## src/rtl/gate_pkg.sv

```systemverilog
// Shared gate definitions: mode encoding, bitwise gate function, popcount.
package gate_pkg;

   // Widest operand the helpers handle; callers zero-extend and truncate.
   localparam int unsigned GATE_MAX_W = 64;
   localparam int unsigned MODE_W     = 3;

   typedef enum logic [MODE_W-1:0] {
      MODE_AND  = 3'd0,
      MODE_OR   = 3'd1,
      MODE_XOR  = 3'd2,
      MODE_XNOR = 3'd3,
      MODE_NAND = 3'd4,
      MODE_NOR  = 3'd5,
      MODE_NOT  = 3'd6,
      MODE_BUF  = 3'd7
   } gate_mode_e;

   // Bitwise gate selected by mode; b is ignored for NOT and BUF.
   function automatic logic [GATE_MAX_W-1:0] gate_fn(
      input logic [MODE_W-1:0]     mode,
      input logic [GATE_MAX_W-1:0] a,
      input logic [GATE_MAX_W-1:0] b
   );
      logic [GATE_MAX_W-1:0] y;
      y = '0;
      case (mode)
         MODE_AND:  y = a & b;
         MODE_OR:   y = a | b;
         MODE_XOR:  y = a ^ b;
         MODE_XNOR: y = ~(a ^ b);
         MODE_NAND: y = ~(a & b);
         MODE_NOR:  y = ~(a | b);
         MODE_NOT:  y = ~a;
         default:   y = a;
      endcase
      return y;
   endfunction

   // Number of set bits in v.
   function automatic int unsigned popcount(input logic [GATE_MAX_W-1:0] v);
      int unsigned n;
      n = 0;
      for (int i = 0; i < int'(GATE_MAX_W); i++) begin
         n = n + 32'(v[i]);
      end
      return n;
   endfunction

endpackage

```

## src/rtl/gate_pipe_stage.sv

```systemverilog
// Generic valid/ready register slice: one entry, full throughput, no bubbles.
module gate_pipe_stage #(
   parameter int unsigned DATA_W = 8
) (
   input  logic              clk,
   input  logic              rst,
   input  logic              i_valid,
   output logic              o_ready_c,
   input  logic [DATA_W-1:0] i_data,
   output logic              o_valid,
   input  logic              i_ready,
   output logic [DATA_W-1:0] o_data
);

   logic              r_valid;
   logic [DATA_W-1:0] r_data;

   // Slot can take new data when empty or when it is being drained.
   assign o_ready_c = !r_valid || i_ready;

   // Load on upstream transfer; empty out when drained with nothing new.
   always_ff @(posedge clk) begin
      if (rst) begin
         r_valid <= 1'b0;
         r_data  <= '0;
      end else if (o_ready_c) begin
         r_valid <= i_valid;
         if (i_valid) begin
            r_data <= i_data;
         end
      end
   end

   assign o_valid = r_valid;
   assign o_data  = r_data;

endmodule

```

## src/rtl/gate_pipe_unit.sv

```systemverilog
// Two-stage pipelined bitwise gate with result flags and transfer counter.
module gate_pipe_unit
   import gate_pkg::*;
#(
   parameter int unsigned WIDTH = 8,
   parameter int unsigned CNT_W = 16
) (
   input  logic                       clk,
   input  logic                       rst,
   input  logic                       in_valid,
   output logic                       in_ready,
   input  logic [2:0]                 in_mode,
   input  logic [WIDTH-1:0]           in_a,
   input  logic [WIDTH-1:0]           in_b,
   output logic                       out_valid,
   input  logic                       out_ready,
   output logic [WIDTH-1:0]           out_y,
   output logic [2:0]                 out_mode,
   output logic                       out_eq,
   output logic                       out_zero,
   output logic [$clog2(WIDTH+1)-1:0] out_pop,
   output logic [CNT_W-1:0]           done_cnt
);

   localparam int unsigned POP_W = $clog2(WIDTH + 1);
   // Stage 1 payload: {mode, eq, y}
   localparam int unsigned S1_W  = MODE_W + 1 + WIDTH;
   // Stage 2 payload: {mode, eq, zero, pop, y}
   localparam int unsigned S2_W  = MODE_W + 3 + POP_W + WIDTH - 1;

   logic [WIDTH-1:0]  w_y1;
   logic              w_eq1;
   logic [S1_W-1:0]   w_s1_in;
   logic [S1_W-1:0]   w_s1_out;
   logic              w_s1_valid;
   logic              w_s1_ready;

   logic [WIDTH-1:0]  w_s1_y;
   logic [MODE_W-1:0] w_s1_mode;
   logic              w_s1_eq;
   logic              w_s1_zero;
   logic [POP_W-1:0]  w_s1_pop;

   logic [S2_W-1:0]   w_s2_in;
   logic [S2_W-1:0]   w_s2_out;
   logic              w_s2_valid;
   logic              w_s2_ready;

   logic [CNT_W-1:0]  r_done_cnt;

   // Gate result and equality for the incoming operands.
   always_comb begin
      w_y1  = WIDTH'(gate_fn(in_mode, GATE_MAX_W'(in_a), GATE_MAX_W'(in_b)));
      w_eq1 = (in_a == in_b);
   end

   assign w_s1_in = {in_mode, w_eq1, w_y1};

   gate_pipe_stage #(
      .DATA_W (S1_W)
   ) u_stage1 (
      .clk       (clk),
      .rst       (rst),
      .i_valid   (in_valid),
      .o_ready_c (w_s1_ready),
      .i_data    (w_s1_in),
      .o_valid   (w_s1_valid),
      .i_ready   (w_s2_ready),
      .o_data    (w_s1_out)
   );

   // Unpack stage 1 and derive the reduction flags for stage 2.
   always_comb begin
      w_s1_y    = w_s1_out[WIDTH-1:0];
      w_s1_eq   = w_s1_out[WIDTH];
      w_s1_mode = w_s1_out[S1_W-1 -: MODE_W];
      w_s1_zero = ~|w_s1_y;
      w_s1_pop  = POP_W'(popcount(GATE_MAX_W'(w_s1_y)));
   end

   assign w_s2_in = {w_s1_mode, w_s1_eq, w_s1_zero, w_s1_pop, w_s1_y};

   gate_pipe_stage #(
      .DATA_W (S2_W)
   ) u_stage2 (
      .clk       (clk),
      .rst       (rst),
      .i_valid   (w_s1_valid),
      .o_ready_c (w_s2_ready),
      .i_data    (w_s2_in),
      .o_valid   (w_s2_valid),
      .i_ready   (out_ready),
      .o_data    (w_s2_out)
   );

   // Count completed output handshakes; wraps naturally.
   always_ff @(posedge clk) begin
      if (rst) begin
         r_done_cnt <= '0;
      end else if (w_s2_valid && out_ready) begin
         r_done_cnt <= r_done_cnt + CNT_W'(1);
      end
   end

   // Ready is held low during reset so nothing is taken while clearing.
   assign in_ready  = w_s1_ready && !rst;

   assign out_valid = w_s2_valid;
   assign out_y     = w_s2_out[WIDTH-1:0];
   assign out_pop   = w_s2_out[WIDTH +: POP_W];
   assign out_zero  = w_s2_out[WIDTH + POP_W];
   assign out_eq    = w_s2_out[WIDTH + POP_W + 1];
   assign out_mode  = w_s2_out[S2_W-1 -: MODE_W];
   assign done_cnt  = r_done_cnt;

endmodule
```

## config.mk

```make
export PLATFORM = ihp-sg13g2
export DESIGN_NAME = gate_pipe_unit
export DESIGN_NICKNAME = d
export VERILOG_FILES = /design/src/rtl/gate_pkg.sv /design/src/rtl/gate_pipe_stage.sv /design/src/rtl/gate_pipe_unit.sv
export SDC_FILE = /design/constraint.sdc
export NUM_CORES = 1
export LEC_CHECK = 0
export ABC_CLOCK_PERIOD_IN_PS = 2800
export BUFFER_PORTS_ARGS = -buffer_cell sg13g2_buf_1
export CAP_MARGIN = 10
export CELL_PAD_IN_SITES_DETAIL_PLACEMENT = 0
export CELL_PAD_IN_SITES_GLOBAL_PLACEMENT = 1
export CORE_MARGIN = 20
export CORE_UTILIZATION = 48
export DETAILED_ROUTE_END_ITERATION = 7
export GPL_TIMING_DRIVEN = 0
export PLACE_DENSITY = 0.95
export SLEW_MARGIN = 20
export SYNTH_ARGS = -nofsm -noshare
export SYNTH_HDL_FRONTEND = slang
export SYNTH_SLANG_ARGS = --single-unit
```

## constraint.sdc

```tcl
create_clock -name clk -period 2.8 [get_ports clk]
set_input_delay 0.56 -clock clk [delete_from_list [all_inputs] [get_ports clk]]
set_output_delay 0.56 -clock clk [all_outputs]
set_load 0.005 [all_outputs]
```

======== Yosys cells after proc, flatten, opt, wreduce, memory -nomap -nowiden ========
Index checks and enable logic that the tools add are counted.
cells by class
  add/sub/neg operators ................... 8
  equal/unequal tests ..................... 7
  mux-type cells .......................... 1
  bitwise gates (word level) .............. 7
  reduce and logical (&&, ||, !) cells .... 12
operator list
  operator                                                                count
  8-bit one-hot mux with 7 select lines                                   1
  8-bit NOT                                                               4
  16-bit by 1-bit adder with 16-bit output (second input constant)        1
  4-bit by 1-bit adder with 4-bit output                                  4
  3-bit equality test (second input constant)                             3
  8-bit AND                                                               1
  8-bit equality test                                                     1
  8-bit bitwise OR                                                        1
  8-bit OR reduction                                                      1
  8-bit bitwise XOR                                                       1
  3-bit by 2-bit equality test with 1-bit output (second input constant)  2
  3-bit by 1-bit adder with 4-bit output                                  1
  1-bit logical NOT                                                       4
  2-bit AND reduction                                                     2
  2-bit by 1-bit adder with 3-bit output                                  1
  3-bit by 1-bit equality test with 1-bit output (second input constant)  1
  3-bit logical NOT                                                       1
  1-bit by 1-bit adder with 2-bit output                                  1
  1-bit logical AND                                                       2
  1-bit logical OR                                                        2
word-level totals
  register bits after elaboration ......... 47
  input bits .............................. 23
  output and inout port bits .............. 35
  logic and storage cells ................. 40

======== Depth between registers and ports, before layout ========
Gate-level depths: netlist (run 1).
  depth after elaboration ................. 7
  gate-level depth with buffers ........... 9
  mapped depth without buffers ............ 7

======== By module ========
A second synthesis (run 1) with hierarchy kept.
second synthesis, totals
  cells, all modules ...................... 413
  area total of the unflattened synthesis .. 6078.2 µm²
modules (own cells, without submodules)
  module                      instances  cells an instance  area each (µm²)  sequential area each (µm²)
  gate_pipe_unit              1          275                3249.6           783.8
  gate_pipe_stage (u_stage2)  1          80                 1656.5           881.8
  gate_pipe_stage (u_stage1)  1          58                 1172.1           636.9

======== Worst setup path before layout (run 1) ========
OpenSTA, ideal clock, no wires.
  path kind ............................... input-to-reg
  start ................................... input out_ready
  end ..................................... register r_done_cnt[15] (netlist: done_cnt[15])
  library setup time ...................... 0.122 ns
  arrival ................................. 1.586 ns
  required time ........................... 2.678 ns
  setup slack ............................. 1.092 ns
  cell stages on the path ................. 7
  path buffers ............................ 0
  cells stage by stage .................... and4_2 > and3_1 > nand4_1 > nor4_2 > nand3_1 > xor2_1 > nor2_1
on the way
  word-level cells in the longest chain between the ends .. 1
ends and longest elaborated chain
  item                  line                   RTL
  from (decl)           gate_pipe_unit.sv:16   input logic out_ready,
  1-bit logical AND     gate_pipe_unit.sv:100  end else if (w_s2_valid && out_ready) begin
  to (signal assigned)  gate_pipe_unit.sv:101  r_done_cnt <= r_done_cnt + CNT_W'(1);
  to (decl)             gate_pipe_unit.sv:49   logic [CNT_W-1:0] r_done_cnt;
Every way passes these cells.
A chain may end at the register's enable or synchronous reset.

======== Final worst setup path (run 1) ========
  start ................................... input rst
  end ..................................... output in_ready
on the way
  word-level cells in the longest chain between the ends .. 2
ends and longest elaborated chain
  item               line                   RTL
  from (decl)        gate_pipe_unit.sv:9    input logic rst,
  1-bit logical NOT  gate_pipe_unit.sv:106  assign in_ready = w_s1_ready && !rst;
  1-bit logical AND  gate_pipe_unit.sv:106
  to (decl)          gate_pipe_unit.sv:11   output logic in_ready,
Every way passes these cells.

==> key figures, run 1 <==
Worst hold path
  – Worst min path class: flop to flop
  – WHS Path Cells: 2
  – Min-Delay Endpoint: u_stage2.o_data[14]$_SDFFE_PP0P_
  – Worst hold start: u_stage2.o_data[14]$_SDFFE_PP0P_

Clock tree
  – Post-CTS Setup Repair Bufs: 0
  – CTS tree: built
  – CTS buffer count: 9
  – Clk root buf: buf_4
  – Worst skew pair latency: 230 ps
  – Clock-pin slew on the worst setup and hold paths: ~40 ps
  – Sink Count: 47
  – CTS H-Tree Depth: 3
  – Post-cts hold buffer count: 0
  – Post_cts resized: 0
  – Clock tree buffer depth: 2

Yosys
  – Synthesis Warnings: 1
  – Post-synthesis register bit count: 47
  – Mapped cell area: 5680 um2
  – Syn Area/Cell: approximately 14 um2
  – Sequential-to-total area share from yosys stat: roughly two fifths
  – Synth cell types: 29
  – Synth top area share: around 41%
  – Synth area leader: dfrbpq_1
  – Synth area leaders: dfrbpq_1 41%, nor2_1 7.4%, o21ai_1 7.0%
  – Mapped Cells: 416

STA
  – Minimum clock period: 2000 ps
  – Final Hold Vio Count: 0
  – Final Setup Violations: 0
  – Fmax: 0.499 GHz
  – Relative slew slack: 90.3%
  – Post-route clock skew: 6.44 ps
  – TNS Setup: 0 ps
  – RSZ-0062 raised after global routing: false
  – Crit share post-route: a little under three quarters
  – Max Slew Vio Count: 0
  – Worst Tran Pin Value: 242 ps
  – Max-fanout violation count: 0

Placement
  – Placed insts: 538
  – Final Wtd Congestion: 0.500
  – DP HPWL: 9.33 mm
  – Number of port buffers: 54

Setup path
  – WP buf/inv: 6
  – CP max stage delay: 180 ps
  – Cell chain of the critical path: buf_1, buf_1, buf_1, buf_1, buf_1, nor2b_1, buf_1
  – CP Launch Type: input pin
  – CP most frequent cell: buf_1
  – Reg2reg start: u_stage1.o_data[5]$_SDFFE_PP0P_
  – Worst R2R Setup Slack: ~1300 ps
  – CP max-delay cell: buf_1
  – WS Path Type: input pin to output port
  – CP Capture Type: output port
  – Max Fanout on Critical Path: 8
  – Worst Path Required: 2240 ps
  – Top delay family on crit path: buffers and inverters
  – Worst reg2reg endpoint: u_stage2.o_data[11]$_SDFFE_PP0P_
  – Cells on worst reg2reg path: 8
  – Critical path data arrival time: 1440 ps

Power and ir drop
  – Switch share: 20.1%
  – Clock power frac: 18.6%
  – Leakage: 319 nW
  – Peak supply drop: 3.90 mV
  – Psw: 0.000287 W
  – Overall power: roughly 0.0014 W
  – Register share of total power: 66.2%
  – Power Density: between 200 and 250 nW/um2
  – Pint: ~0.0011 W
  – Logic pwr share: 15.2%

Route
  – Number of remaining DRC errors: 0
  – Detail-routed net length per standard cell: 21.1 um
  – Remaining antenna violation count: 0
  – Metal3 routed WL: 4.94 mm
  – DRT iter0 DRCs: about 170
  – WL Metal4: roughly 460 um
  – Routed wire length: 11.6 mm
  – Wire length on Metal2: about 6.2 mm
  – Via count: roughly 3,200
  – Routed vias/inst: 5.78
  – 1st-pass router iterations: 4

Finish
  – Fraction of layout instances using a drive strength above 1: 2.37%
  – Final nets: 572
  – Area added between synthesis and finish: 18.0%
  – Final Non-Filler Cells: 548
  – Final Util: about 58%
  – N_diodes: 0

Floorplan
  – Tapcells: 0
  – Row count: 28
  – Ports: 58
  – Die Ht: 149 um
  – Starting Density: about half
  – Die area: around 22,000 um2
  – Die W: 149 um
  – Core Box Area: about 11,000 um2

GRT
  – Global-route wire length before repair: 18.2 mm
  – Tot GR Track Use: 7.28%
  – Pin count of the biggest net entering global routing: 9
  – Vias in the first global route: roughly 3,000
  – Gr ovfl total: 0
  – Antenna violations before repair: 0

Outcome
  – Status: completed

Flow run
  – Max cap viols: 0
-- Yosys cell counts --
cell type and number:
dfrbpq_1 47, a221oi_1 2, xnor2_1 22, or3_1 8, inv_1 13, tiehi 1, xor2_1 11, a22oi_1 10
a21oi_1 38, and4_2 1, nand2_1 54, nand4_1 10, nand3_1 4, a21o_1 2, nor4_2 1, nor2b_1 2
mux2_1 3, nor2_1 58, o21ai_1 44, and3_1 3, or2_1 9, buf_2 2, nand3b_1 1, nor3_1 22
and2_1 5, nand2b_1 13, buf_1 27, and4_1 1, nor4_1 2
-- how the worst max path moves through the flow --
stage,startpoint,to,slack [ps],cells past startpoint
after CTS,rst,in_ready,760,7
after detailed placement,rst,in_ready,770,7
final,rst,in_ready,800,7
after global placement,out_ready,done_cnt[15]$_SDFFE_PP0P_,850,8
after global routing,rst,in_ready,680,7
after floorplan,out_ready,done_cnt[15]$_SDFFE_PP0P_,1090,7
-- worst register-to-register path: cells and delay by family, from the launching register on --
family          cells  stage delay, ps
xor+xnor            2             510
flops               1             180
simple gates        2             290
compound gates      2             180
buf+inv             2             240
-- per-layer routing --
| layer | vias up | part of all wire, % | global-route usage (%) |
|---|---|---|---|
| Metal1 | 1664 | - | - |
| Metal3 | 98 | 43 | 10.7 |
| Metal5 | - | 0.13 | 0 |
| Metal4 | 2 | 4.0 | 0 |
| Metal2 | 1404 | 53 | 19.5 |
-- registers in the layout (all words and copies together), names as in the netlist --
register and count:
done_cnt 16, u_stage1.o_data 12, u_stage1.o_valid 1, u_stage2.o_data 17
u_stage2.o_valid 1
-- layout make-up --
type	count	area, um2
buffer	29	214
timing repair buffer	76	552
multi-input combinational	326	3090
fill	666	4780
tie	47	341
sequential	47	2300
clock buffer	9	131
inverter	13	70.8
clock inverter	1	5.44
-- stage by stage --
| step | hold slack, ps | cell area, um2 | worst slack, ps |
|---|---|---|---|
| 2_1_floorplan | 273 | 6020 | 1090 |
| 3_3_place_gp | 283 | 6410 | 853 |
| 3_5_place_dp | 288 | 6570 | 767 |
| 4_1_cts | 302 | 6700 | 764 |
| 5_1_grt | 317 | 6700 | 677 |
| 6_report | 302 | 6700 | 796 |
-- cell usage in the layout, fill, tap and decap left out --
cell type | netlist | final
mux2_1 | 3 | 3
nor2b_1 | 2 | 2
nand2_1 | 54 | 54
nor2_1 | 58 | 58
or2_1 | 9 | 9
a221oi_1 | 2 | 2
and2_1 | 5 | 5
xnor2_1 | 22 | 22
xor2_1 | 11 | 11
nand4_1 | 10 | 10
a21oi_1 | 38 | 38
nand3b_1 | 1 | 1
a22oi_1 | 10 | 10
and4_2 | 1 | 1
nand3_1 | 4 | 4
and4_1 | 1 | 1
buf_4 | 0 | 9
dfrbpq_1 | 47 | 47
or3_1 | 8 | 8
nor4_1 | 2 | 2
tiehi | 1 | 47
nand2b_1 | 13 | 13
buf_2 | 2 | 2
a21o_1 | 2 | 2
o21ai_1 | 44 | 44
and3_1 | 3 | 3
inv_1 | 13 | 14
nor4_2 | 1 | 1
nor3_1 | 22 | 22
buf_1 | 27 | 103
-- power by group through the flow --
stage	Clock [W]	Combinational, W	Sequential (W)
after detailed placement	0	0.000214	0.000955
after floorplan	0	0.000149	0.000953
final	0.000265	0.000216	0.000943
after global routing	0.000302	0.000240	0.000943
after global placement	0	0.000199	0.000954
after CTS	0.000279	0.000214	0.000942
-- cell families after synthesis --
family	count (synthesis)	share of synthesized area (%)
AOI/OAI and AO/OA	96	16.0
xor gates and xnor gates	33	8.43
buffers and inverters	42	5.01
DFF	47	40.5
muxes	3	0.958
other	1	0.128
and+or+nand+nor	194	29.0
No activity file was read; power rests on OpenSTA's default activity.
==> run 2: changes to the inputs <==
ABC_CLOCK_PERIOD_IN_PS = 1620   (was 2800)
CORE_UTILIZATION = 40   (was 48)
PLACE_DENSITY = 0.88   (was 0.95)
clock period = 1.62 ns   (was 2.8 ns; I/O delays follow)
==> run 2 against run 1 <==
Compared with the run above:
- power increased by 74%
- via count down 2.5%
- clock-buffer cell count stayed put
==> key figures, run 2 (synthesis results as in run 1) <==
Placement
  – Final Wtd Congestion: 0.520 (+3.9%)
  – Number of port buffers: 54 (unchanged)
  – DP HPWL: 9.32 mm (-0.11%)
  – DP Area: 6570 um2 (unchanged)
  – Setup WS pre-CTS: -136 ps (-903 ps)

Finish
  – N_diodes: 0 (unchanged)
  – Final nets: 578 (+1.0%)
  – Reg area: 2300 um2 (unchanged)
  – Fin area: 6750 um2 (+0.73%)
  – Multi-input gate area: 3090 um2 (unchanged)
  – Most frequent cells in the layout: 106 x buf_1, 58 x nor2_1, 54 x nand2_1
  – Area added between synthesis and finish: 18.8%
  – Fraction of layout instances using a drive strength above 1: 2.89% (+0.52 points)
  – Max FFs per register: 17 (unchanged)
  – Fillers: 830 (+25%)
  – Most common cell after layout, fill and taps aside: buf_1

Setup path
  – CP max-delay cell: mux2_1
  – CP Launch Type: flop
  – Max Fanout on Critical Path: 8 (unchanged)
  – WP buf/inv: 2 (-4)
  – Critical path data arrival time: 1680 ps (+240 ps)
  – Worst Path Required: 1740 ps (-500 ps)
  – Top delay family on crit path: multiplexers
  – Cell chain of the critical path: buf_2, buf_1, xnor2_1, nand2_1, mux2_1, mux2_1, nor3_1, mux2_1, nand2b_1
  – CP most frequent cell: mux2_1
  – CP max stage delay: 200 ps (+20 ps)
  – WS Path Type: flop to flop
  – CP Capture Type: flop

Worst hold path
  – Worst min path class: input pin to flop

Outcome
  – Status: completed

Clock tree
  – CTS tree: built
  – CTS H-Tree Depth: 3 (unchanged)
  – Clk root buf: buf_4
  – CTS buffer count: 9 (unchanged)
  – Sink Count: 47 (unchanged)
  – Worst skew pair latency: 240 ps (about the same)
  – Clock tree buffer depth: 2 (unchanged)
  – Post-cts hold buffer count: 0 (unchanged)
  – Clock-pin slew on the worst setup and hold paths: 50 ps (about the same)

Floorplan
  – Row count: 30 (+7.1%)
  – Die area: 25,300 um2 (+14%)
  – Starting Density: 42.3% (-7.2 points)
  – Die Ht: 159 um (+7.0%)
  – Tapcells: 0 (unchanged)
  – Core Box Area: 13,400 um2 (+17%)
  – Ports: 58 (unchanged)
  – Die W: 159 um (+7.0%)

STA
  – Max Slew Vio Count: 0 (unchanged)
  – Relative slew slack: 91.1% (+0.77 points)
  – Final Setup Violations: 0 (unchanged)
  – Max-fanout violation count: 0 (unchanged)
  – Crit share post-route: 96.5%
  – Fin worst setup slack: 56.3 ps (-739 ps)
  – Minimum clock period: ~1600 ps
  – Final Hold Vio Count: 0 (unchanged)
  – Fmax: 0.639 GHz
  – Post-route clock skew: 7.85 ps (+1.41 ps)
  – Worst Tran Pin Value: 223 ps (-19.4 ps)

GRT
  – Antenna violations before repair: 0 (unchanged)
  – Vias in the first global route: 3,071 (+4.5%)
  – Gr ovfl total: 0 (unchanged)
  – Tot GR Track Use: 6.19% (-1.1 points)
  – Global-route wire length before repair: 18.4 mm (+0.71%)
  – Pin count of the biggest net entering global routing: 9 (unchanged)

Route
  – DRT iter0 DRCs: 129 (-26%)
  – 1st-pass router iterations: 4 (unchanged)
  – Remaining antenna violation count: 0 (unchanged)
  – Via count: 3,088 (-2.5%)
  – Routed wire length: 11.7 mm (+0.71%)
  – Routed vias/inst: 5.57 (-3.6%)
  – Number of remaining DRC errors: 0 (unchanged)
  – Detail-routed net length per standard cell: 21.0 um (-0.38%)

Flow run
  – Max cap viols: 0 (unchanged)

Power and ir drop
  – Power Density: 368 nW/um2 (+73%)
  – Leakage: 436 nW (+37%)
  – Peak supply drop: 3.69 mV (-5.2%)
==> run 2: metrics by stage <==
step	power, W	util (%)	instances	TNS, ps	hold WS (ps)
after floorplan	0.00190	-	462	0	273
final	0.00248	50.2	554	0	279
after CTS	0.00248	49.9	548	0	261
after global placement	0.00200	47.7	516	-124	285
after global routing	0.00259	50.2	554	-37.7	253
after detailed placement	0.00202	48.9	538	-937	287
==> run 2: final timing paths <==
check / cells past startpoint / end / from / slack [ps]
min reg2reg: 2 / u_stage2.o_data[12]$_SDFFE_PP0P_ / u_stage2.o_data[12]$_SDFFE_PP0P_ / 300
max reg2reg: 9 / u_stage2.o_data[9]$_SDFFE_PP0P_ / u_stage1.o_data[5]$_SDFFE_PP0P_ / 60
min: 3 / u_stage1.o_valid$_SDFFE_PP0P_ / in_valid / 280
max: 9 / u_stage2.o_data[9]$_SDFFE_PP0P_ / u_stage1.o_data[5]$_SDFFE_PP0P_ / 60
==> run 2: cell type report <==
| type | count | share of cell area [%] |
|---|---|---|
| buffer | 29 | 3.17 |
| clock buffer | 9 | 1.93 |
| clock inverter | 1 | 0.0806 |
| inverter | 13 | 1.05 |
| multi-input combinational | 326 | 45.7 |
| sequential | 47 | 34.1 |
| tie | 47 | 5.05 |
| timing repair buffer | 82 | 8.89 |
==> run 2: what timing repair did <==
action / in CTS / in global routing
resized for setup: 0 / 1
setup buffers: 0 / 6
endpoints found under the setup margin: 0 / 6
==> run 2: worst reg2reg max path, stage by stage, from the launching register on <==
cell	delay [ps]
dfrbpq_1	190
buf_2	80
buf_1	160
xnor2_1	190
nand2_1	120
mux2_1	170
mux2_1	140
nor3_1	130
mux2_1	200
nand2b_1	80
==> run 2: metal layers <==
layer,global-route usage (%),wire (um),vias up
Metal1,-,-,1677
Metal2,15.4,6210,1370
Metal3,9.98,5180,41
Metal4,0,264,0
Metal5,0,0,-
==> run 2: power breakdown <==
group	switching, W	internal, W	total, W
Sequential	0.0000177	0.00161	0.00163
Clock	0.000249	0.000206	0.000455
Combinational	0.000236	0.000161	0.000397
==> run 3: changes to the inputs <==
ABC_CLOCK_PERIOD_IN_PS = 1400   (was 1620)
PLACE_DENSITY = default   (was 0.88)
PLACE_DENSITY_LB_ADDON = 0.1   (was default)
clock period = 1.4 ns   (was 1.62 ns; I/O delays follow)
==> run 3 against run 2 <==
Compared with the run above:
- combinational power up 25%
- register-to-register slack worse by 20 ps
- power is 18% higher
- non-clock buffer count is 9 higher
- clock power rose by 16%
- die area did not move
- sequential share of layout area down 0.60 points
- worst setup slack got worse by 17 ps
- cell count up 1.6%
- hold slack worse by 38 ps
- core utilization increased by 1.2 points
==> key figures, run 3 (synthesis results as in run 1) <==
Placement
  – Number of port buffers: 54 (unchanged)
  – DP HPWL: 9.67 mm (+3.8%)
  – Final Wtd Congestion: 0.507 (-2.4%)
  – DP Area: 6570 um2 (unchanged)

Finish
  – Area added between synthesis and finish: 21.6%
  – Fin area: 6910 um2 (+2.4%)
  – Multi-input gate area: 3110 um2 (+0.59%)
  – Reg area: 2320 um2 (+0.55%)
  – N_diodes: 0 (unchanged)
  – Fillers: 820 (-1.2%)
  – Most common cell after layout, fill and taps aside: buf_1
  – Most frequent cells in the layout: 102 x buf_1, 57 x nor2_1, 53 x nand2_1
  – Max FFs per register: 17 (unchanged)
  – Final nets: 587 (+1.6%)
  – Fraction of layout instances using a drive strength above 1: 7.10% (+4.2 points)

STA
  – Relative slew slack: 89.3% (-1.8 points)
  – Crit share post-route: 97.2% (+0.69 points)
  – Worst Tran Pin Value: 267 ps (+44.5 ps)
  – Minimum clock period: 1360 ps (-203 ps)
  – RSZ-0062 raised after global routing: true
  – Fmax: 0.735 GHz (+15%)
  – Min Hold Slack: 241 ps (-38.3 ps)
  – Final Setup Violations: 0 (unchanged)
  – Max-fanout violation count: 0 (unchanged)
  – Max Slew Vio Count: 0 (unchanged)
  – Post-route clock skew: 7.05 ps (-0.794 ps)
  – Final Hold Vio Count: 0 (unchanged)

Clock tree
  – CTS buffer count: 9 (unchanged)
  – Post-cts hold buffer count: 0 (unchanged)
  – CTS tree: built
  – Clock-pin slew on the worst setup and hold paths: 50 ps (about the same)
  – Worst skew pair latency: 240 ps (about the same)
  – Clock tree buffer depth: 2 (unchanged)
  – Sink Count: 47 (unchanged)
  – CTS H-Tree Depth: 3 (unchanged)
  – Clk root buf: buf_4

Route
  – Detail-routed net length per standard cell: 22.3 um (+6.1%)
  – 1st-pass router iterations: 4 (unchanged)
  – Wire length on Metal2: 6.88 mm (+11%)
  – Routed vias/inst: 5.53 (-0.80%)
  – Remaining antenna violation count: 0 (unchanged)
  – Metal3 routed WL: 5.39 mm (+4.0%)
  – WL Metal4: 293 um (+11%)
  – DRT iter0 DRCs: 157 (+22%)
  – Routed wire length: 12.6 mm (+7.8%)
  – Via count: 3,113 (+0.81%)
  – Number of remaining DRC errors: 0 (unchanged)

Worst hold path
  – Worst min path class: input pin to flop

GRT
  – Gr ovfl total: 0 (unchanged)
  – Pin count of the biggest net entering global routing: 9 (unchanged)
  – Tot GR Track Use: 6.72% (+0.53 points)
  – Antenna violations before repair: 0 (unchanged)
  – Vias in the first global route: 3,129 (+1.9%)
  – Global-route wire length before repair: 19.9 mm (+8.6%)

Outcome
  – Status: completed

Setup path
  – WS Path Type: flop to flop
  – Critical path data arrival time: 1460 ps (-220 ps)
  – CP max stage delay: 220 ps (+20 ps)
  – CP most frequent cell: xnor2_1
  – Worst Path Required: 1500 ps (-240 ps)
  – CP max-delay cell: dfrbpq_2
  – CP Launch Type: flop
  – Cell chain of the critical path: xnor2_1, xnor2_1, buf_2, buf_1, buf_2, o21ai_1, nor2b_2, o21ai_1, xnor2_1, a221oi_1
  – Max Fanout on Critical Path: 6 (-2)
  – CP Capture Type: flop

Floorplan
  – Tapcells: 0 (unchanged)
  – Die Ht: 159 um (unchanged)
  – Starting Density: 42.3% (unchanged)
  – Row count: 30 (unchanged)
  – Die W: 159 um (unchanged)
  – Die area: 25,300 um2 (unchanged)
  – Ports: 58 (unchanged)
  – Core Box Area: 13,400 um2 (unchanged)

Flow run
  – Max cap viols: 0 (unchanged)

Power and ir drop
  – Leakage: 427 nW (-2.0%)
  – Power Density: 422 nW/um2 (+15%)
  – Peak supply drop: 7.88 mV (+110%)
## run 3: cell count changes in the layout (fill, tap and decap cells not counted), sizes merged
| cell | previous run | this run |
|---|---|---|
| buf | 120 | 129 |
## run 3: repair_timing
action,4_1_cts,5_1_grt
setup buffers,7,11
pin swaps,4,14
resized for setup,7,25
setup endpoints to repair,13,19
## run 3: final cells by class
class	count	share of cell area, %
tie	47	4.93
timing repair buffer	94	10.9
buffer	26	2.76
multi-input combinational	326	44.9
sequential	47	33.5
clock inverter	1	0.0787
clock buffer	9	1.89
inverter	13	1.02
## run 3: path summary, 6_finish.rpt
| kind | from | end | slack (ps) | cells after the start |
|---|---|---|---|---|
| hold reg to reg | u_stage2.o_data[7]$_SDFFE_PP0P_ | u_stage2.o_data[7]$_SDFFE_PP0P_ | 300 | 2 |
| setup reg to reg | u_stage1.o_data[1]$_SDFFE_PP0P_ | u_stage2.o_data[10]$_SDFFE_PP0P_ | 40 | 10 |
| setup / recovery | u_stage1.o_data[1]$_SDFFE_PP0P_ | u_stage2.o_data[10]$_SDFFE_PP0P_ | 40 | 10 |
| hold / removal | in_valid | u_stage1.o_valid$_SDFFE_PP0P_ | 240 | 3 |
## run 3: metal layers
metal	global-route usage, %	part of all wire [%]
Metal2	17.2	55
Metal3	10.5	43
Metal4	0	2.3
Metal5	0	0.016
## run 3: per-stage QoR
| step | utilization [%] | worst slack, ps | power [W] | setup TNS, ps | instances |
|---|---|---|---|---|---|
| final | 51.4 | 39.0 | 0.00292 | 0 | 563 |
| after global routing | 51.4 | -78.7 | 0.00305 | -169 | 563 |
| after CTS | 50.4 | 0.604 | 0.00290 | 0 | 555 |
| after detailed placement | 48.9 | -356 | 0.00235 | -4240 | 538 |
| after global placement | 47.7 | -230 | 0.00232 | -2240 | 516 |
| after floorplan | - | 40.7 | 0.00220 | 0 | 462 |
## run 3: critical path, delay by kind of cell, from the launching register on
| kind | cells | cell delay [ps] |
|---|---|---|
| AO/OA/AOI/OAI | 3 | 330 |
| AND/OR/NAND/NOR | 1 | 100 |
| buffers and inverters | 3 | 250 |
| XOR/XNOR | 3 | 330 |
| flip-flops | 1 | 220 |
## run 3: report_power, final
part / switching (W) / internal (W)
Clock: 0.000288 / 0.000238
Combinational: 0.000286 / 0.000212
Sequential: 0.0000238 / 0.00187
